===== src/rtl/osc_monitor.sv =====
// Clocked oscillation monitor: synchronises NUM_CH asynchronous nets, counts toggles per
// channel inside a repeating cycle window and raises sticky flags, an irq pulse and an event count.
module osc_monitor #(
    parameter int NUM_CH      = 8,
    parameter int WINDOW      = 16,
    parameter int THRESH      = 2,
    parameter int SYNC_STAGES = 2,
    parameter int EDGE_MODE   = 0,
    parameter int EVT_W       = 8
) (
    input  logic              clk,
    input  logic              rst_n,
    input  logic              enable,
    input  logic              clr,
    input  logic [NUM_CH-1:0] sig_in,
    output logic [NUM_CH-1:0] osc_ch,
    output logic              osc_flag,
    output logic              irq,
    output logic              window_tick,
    output logic [EVT_W-1:0]  evt_cnt
);
    localparam int CNT_W = $clog2(THRESH + 1);
    localparam int WIN_W = $clog2(WINDOW);
    localparam logic [CNT_W-1:0] CNT_SAT  = CNT_W'(THRESH);
    localparam logic [CNT_W-1:0] CNT_HIT  = CNT_W'(THRESH - 1);
    localparam logic [WIN_W-1:0] WIN_LAST = WIN_W'(WINDOW - 1);

    typedef enum logic [1:0] {IDLE, PRIME, RUN} state_t;

    state_t                                state;
    state_t                                state_next;
    logic [SYNC_STAGES-1:0][NUM_CH-1:0]    sync_q;
    logic [NUM_CH-1:0]                     s_last;
    logic [NUM_CH-1:0]                     prev;
    logic [NUM_CH-1:0]                     tog;
    logic [NUM_CH-1:0]                     hit;
    logic [NUM_CH-1:0]                     osc_next;
    logic [CNT_W-1:0]                      tog_cnt [NUM_CH];
    logic [WIN_W-1:0]                      win_cnt;
    logic                                  run_active;
    logic                                  win_last;
    logic                                  any_hit;

    // Synchroniser runs regardless of FSM state so s_last is settled when PRIME samples it.
    always_ff @(posedge clk or negedge rst_n) begin
        if (!rst_n) begin
            sync_q <= '0;
        end else begin
            sync_q <= {sync_q[SYNC_STAGES-2:0], sig_in};
        end
    end

    assign s_last = sync_q[SYNC_STAGES-1];

    always_ff @(posedge clk or negedge rst_n) begin
        if (!rst_n) begin
            state <= IDLE;
        end else begin
            state <= state_next;
        end
    end

    always_comb begin
        state_next = state;
        case (state)
            IDLE:    if (enable) state_next = PRIME;
            PRIME:   state_next = enable ? RUN : IDLE;
            RUN:     if (!enable) state_next = IDLE;
            default: state_next = IDLE;
        endcase
    end

    // A RUN cycle with enable low behaves like IDLE: no counting, counters cleared at its edge.
    assign run_active  = (state == RUN) && enable;
    assign win_last    = (win_cnt == WIN_LAST);
    assign window_tick = run_active && win_last;
    assign tog         = (EDGE_MODE == 0) ? (s_last ^ prev) : (s_last & ~prev);

    always_comb begin
        hit = '0;
        for (int i = 0; i < NUM_CH; i++) begin
            hit[i] = run_active && tog[i] && (tog_cnt[i] == CNT_HIT);
        end
    end

    assign any_hit = |hit;

    always_ff @(posedge clk or negedge rst_n) begin
        if (!rst_n) begin
            prev    <= '0;
            win_cnt <= '0;
            for (int i = 0; i < NUM_CH; i++) tog_cnt[i] <= '0;
        end else if (state == PRIME) begin
            prev    <= s_last;
            win_cnt <= '0;
            for (int i = 0; i < NUM_CH; i++) tog_cnt[i] <= '0;
        end else if (run_active) begin
            prev    <= s_last;
            win_cnt <= win_last ? '0 : win_cnt + WIN_W'(1);
            for (int i = 0; i < NUM_CH; i++) begin
                if (win_last) begin
                    tog_cnt[i] <= '0;
                end else if (tog[i] && (tog_cnt[i] != CNT_SAT)) begin
                    tog_cnt[i] <= tog_cnt[i] + CNT_W'(1);
                end
            end
        end else begin
            win_cnt <= '0;
            for (int i = 0; i < NUM_CH; i++) tog_cnt[i] <= '0;
        end
    end

    // Set beats clear so a hit landing on a clr cycle is never lost.
    assign osc_next = (clr ? '0 : osc_ch) | hit;

    always_ff @(posedge clk or negedge rst_n) begin
        if (!rst_n) begin
            osc_ch  <= '0;
            irq     <= 1'b0;
            evt_cnt <= '0;
        end else begin
            osc_ch <= osc_next;
            irq    <= |(hit & ~osc_ch);
            if (clr) begin
                evt_cnt <= EVT_W'(any_hit);
            end else if (any_hit && (evt_cnt != {EVT_W{1'b1}})) begin
                evt_cnt <= evt_cnt + EVT_W'(1);
            end
        end
    end

    assign osc_flag = |osc_ch;

endmodule


===== config.mk =====
export PLATFORM = ihp-sg13g2
export DESIGN_NAME = osc_monitor
export DESIGN_NICKNAME = d
export VERILOG_FILES = /design/src/rtl/osc_monitor.sv
export SDC_FILE = /design/constraint.sdc
export NUM_CORES = 1
export LEC_CHECK = 0
export ABC_AREA = 1
export BUFFER_PORTS_ARGS = -buffer_cell sg13g2_buf_2
export CAP_MARGIN = 5
export CORE_MARGIN = 24
export CORE_UTILIZATION = 60
export DETAILED_ROUTE_END_ITERATION = 12
export PLACE_DENSITY = 0.85
export SETUP_SLACK_MARGIN = 0.3
export SLEW_MARGIN = 5
export SYNTH_ARGS = -nofsm -noshare
export SYNTH_HDL_FRONTEND = slang
export SYNTH_SLANG_ARGS = --single-unit

===== constraint.sdc =====
create_clock -name clk -period 3.8 [get_ports clk]
set_input_delay 1.14 -clock clk [delete_from_list [all_inputs] [get_ports clk]]
set_output_delay 1.14 -clock clk [all_outputs]
set_load 0.005 [all_outputs]

### After elaboration in Yosys (flattened, before gate mapping)

Index checks and enable logic that the tools add are counted.

* equality and inequality tests: 30
* $add $sub $neg: 10
* bitwise gates (word level): 4
* reductions and logical operators: 34
* mux-type cells: 30

Operators by type and width (count)
* 8-bit two-way mux: 5
* 2-bit two-way mux: 19
* 16-bit two-way mux: 2
* 4-bit by 1-bit inequality test with 1-bit output, second input constant: 8
* 1-bit logical AND: 27
* 8-bit OR reduction: 3
* 2-bit inequality test, second input constant: 10
* 2-bit by 1-bit equality test with 1-bit output, second input constant: 9
* 2-bit by 1-bit adder with 2-bit output, second input constant: 8
* 4-bit two-way mux: 3
* 8-bit by 1-bit adder with 8-bit output, second input constant: 1
* 8-bit AND: 1
* 8-bit inequality test, second input constant: 1
* 8-bit NOT: 1
* 8-bit OR: 1
* 8-bit XOR: 1
* 2-bit one-hot mux with 3 select lines: 1
* 4-bit by 1-bit adder with 4-bit output, second input constant: 1
* 4-bit equality test, second input constant: 1
* 2-bit nonzero test: 2
* 2-bit equality test, second input constant: 1
* 2-bit logical NOT: 1
* 2-bit AND reduction: 1

* register bits after elaboration: 63
* output and inout port bits: 19

### Longest topological paths before layout

* depth after elaboration: 8
* depth in mapped cells: 12

### Least setup slack after synthesis

OpenSTA, ideal clock, no wires.

* path kind: in2out
* start point: in enable
* end point: out window_tick
* setup slack: 1236 ps
* data arrival time: 1424 ps
* buffers on the path: 1
* stages on the path: 3
* path through: nand3_1 -> buf_8 -> nor2_1

* word-level cells in the longest chain between the ends: 2

RTL lines
* from (decl): RTL line 13 `input logic enable,`
* 1-bit logical AND: RTL line 74 `assign run_active = (state == RUN) && enable;`
* 1-bit logical AND: RTL line 76 `assign window_tick = run_active && win_last;`
* to (decl): RTL line 19 `output logic window_tick,`

No other way between the ends.

### Worst setup path after layout

Ends and elaborated chain as after synthesis.

==> results.toml <==
[outcome]
outcome = "finished with violations"
violations = "max-fanout violations"

[critical_path]
cp_slowest_cell = "nand3_1"
critPathMostFrequentCell = "buf_2"
crit_start = "enable"
r2r_slack_ns = 2.20
worst_r2r_path_depth = 12
rr_startpoint = "state[0]$_DFFE_PN0P_"
crit_arrival_ns = 1.66
end_kind = "output port"
slowest_delay_ns = 0.22
path_cells = "buf_2, nand3_1, nor2_1, buf_2"
crit_required_ns = 2.66
critical_path_class = "in2out"
crit_path_max_fanout = 4
r2r_end = "evt_cnt[6]$_DFFE_PN0P_"
cp-start-kind = "input port"

[grt]
first_global_vias = 2006
antenna_found_initial = 0
overflow = 0
grt_max_degree = 17
grt.total_usage_pct = 5.879
grt_pass1_wl_mm = 12.38

[placed_design]
place_congestion = 0.4854
io_buffers = 30
dp_hpwl_mm = 5.772
placed_cells_incl_taps = 317

[synthesis]
ys_top_cells_by_count = "dfrbpq_1, nand2_1, nor2_1"
synth_area_leaders = "dfrbpq_1, nand2_1, nor2_1"
ys.flop_type = "dfrbpq_1"
synth.most_common_cell = "dfrbpq_1"
netlist.top_cell.by_area = "dfrbpq_1"
synth_cells = 273
syn_nets = 285
synth_top_area_share_pct = 62.81
synth_cell_types = 24
synth-seq-cells = 63
netlist_area_mm2 = 0.004913
syn_area_per_cell_um2 = 18.00
ys_seq_area_share_pct = 62.81
yosysWarnings = 1

[power_and_ir_drop]
vdd_drop_max_uv = 3117
powerDensity_mw_per_mm2 = 272.4
p_leak_nw = 175.1
power_mw = 1.544

[clock_network]
cts_sinks = 63
cts_tree = "built"
hold_buffers = 0
cts_resized = 0
cts_setup_buffers = 0
cts_buffers = 17
cts-root-buf = "buf_4"
clk_path_buf_depth = 2
insertion_delay_ns = 0.34
htree_levels = 4
clkTransAtPathRegs_ns = 0.03

[cells_and_area]
area_growth_pct = 15.36
num_antenna_cells = 0
multi_input_area_mm2 = 0.001591
register_area_mm2 = 0.003086
layout-drive-gt1-share_pct = 18.21
fillers = 332
finalNetCount = 348
instances_no_fill = 335

[drt]
finalWirelength_mm = 7.672
dr.first_iter.drc_count = 155
wire_per_inst_um = 22.90
ant_nets = 0
via_per_inst = 5.925
drc = 0
drt_first_pass_iters = 4
vias = 1985

[die]
tap_cells = 0
ios = 31
die_w_um = 138.5
start_util_pct = 62.63
row_count = 23
die_area_mm2 = 0.01918
core-area_mm2 = 0.007845
die_h_um = 138.5

[timing]
period_share_pct = 73.72
worst_pin_slew_ns = 0.2415
drv_slew = 0
fin_tns_setup_ns = 0
final-setup-viol-count = 0
drv_fanout = 1
rsz0062_at_grt = "no"
max_freq_ghz = 0.3570
hold_viol = 0
relSlewSlack_pct = 90.37
finalCriticalPeriod_ns = 2.801
fin_skew_ns = 0.01113

[worst_hold_path]
holdCritStartpoint = "sync_q[4]$_DFF_PN0_"
holdCritPathClass = "reg2reg"
min_to = "s_last[4]$_DFF_PN0_"
holdPathStages = 0

[job]
maxCapViolCount = 0
-- area by class of cell --
class	count	share of cell area (%)
Inverter	32	3.361
Clock inverter	1	0.09603
Multi-Input combinational cell	174	28.07
Sequential cell	63	54.45
Clock buffer	17	6.914
Timing Repair Buffer	48	7.106
-- cell families after synthesis --
group	synth area share, %
and+or+nand+nor	21.12
DFF	62.81
buffers and inverters	4.801
AOI/OAI and AO/OA	5.945
xor gates and xnor gates	2.363
muxes	2.954
-- cell usage in the layout (no fill, tap or decap), types with 2 or more instances in the layout --
cell type / instances
dfrbpq_1: 63
nand2_1: 49
nor2_1: 31
inv_1: 30
buf_2: 30
nand3_1: 19
o21ai_1: 18
buf_1: 18
buf_8: 16
a21oi_1: 11
nor3_1: 9
mux2_1: 8
xor2_1: 7
nand2_2: 6
nand2b_1: 5
nor4_1: 3
inv_2: 2
nor2_2: 2
-- per-stage QoR --
step / setup WS (ns) / instance area (µm²) / hold slack (ns) / utilization, %
floorplan: 1.236 / 4913 / 0.1836 / -
detailed placement: 1.027 / 5271 / 0.1842 / 67.18
CTS: 1.019 / 5668 / 0.1909 / 72.25
global placement: 1.064 / 5271 / 0.1846 / 67.18
global route: 0.9678 / 5668 / 0.1948 / 72.25
finish: 0.9987 / 5668 / 0.1910 / 72.25
-- how the worst max path moves through the flow --
stage	slack, ns	to
final	1.0	window_tick
after detailed placement	1.03	window_tick
after floorplan	1.24	window_tick
after global routing	0.97	window_tick
after global placement	1.06	window_tick
after CTS	1.02	window_tick
-- sequential cells by signal, summed over array words and instances (netlist names), 2 cells and up --
register  count
tog_cnt      16
evt_cnt       8
osc_ch        8
prev          8
s_last        8
sync_q        8
win_cnt       4
state         2
-- critical path, delay by kind of cell --
| family | cells | cell delay [ns] |
|---|---|---|
| and+or+nand+nor | 2 | 0.36 |
| buffers and inverters | 2 | 0.17 |
-- power breakdown --
group	switching (mW)	total [mW]	internal (mW)
registers	0.0169	0.958	0.941
clock network	0.176	0.494	0.318
logic	0.0509	0.0923	0.0413
-- per-layer routing --
| layer | share of wire (%) | GRT usage (%) | wire length [µm] |
|---|---|---|---|
| Metal4 | 2.3 | 0 | 177 |
| Metal5 | 0 | 0 | 0 |
| Metal2 | 58 | 16.02 | 4484 |
| Metal3 | 39 | 8.397 | 3010 |
Note: power is estimated with default switching activity, not from simulation.
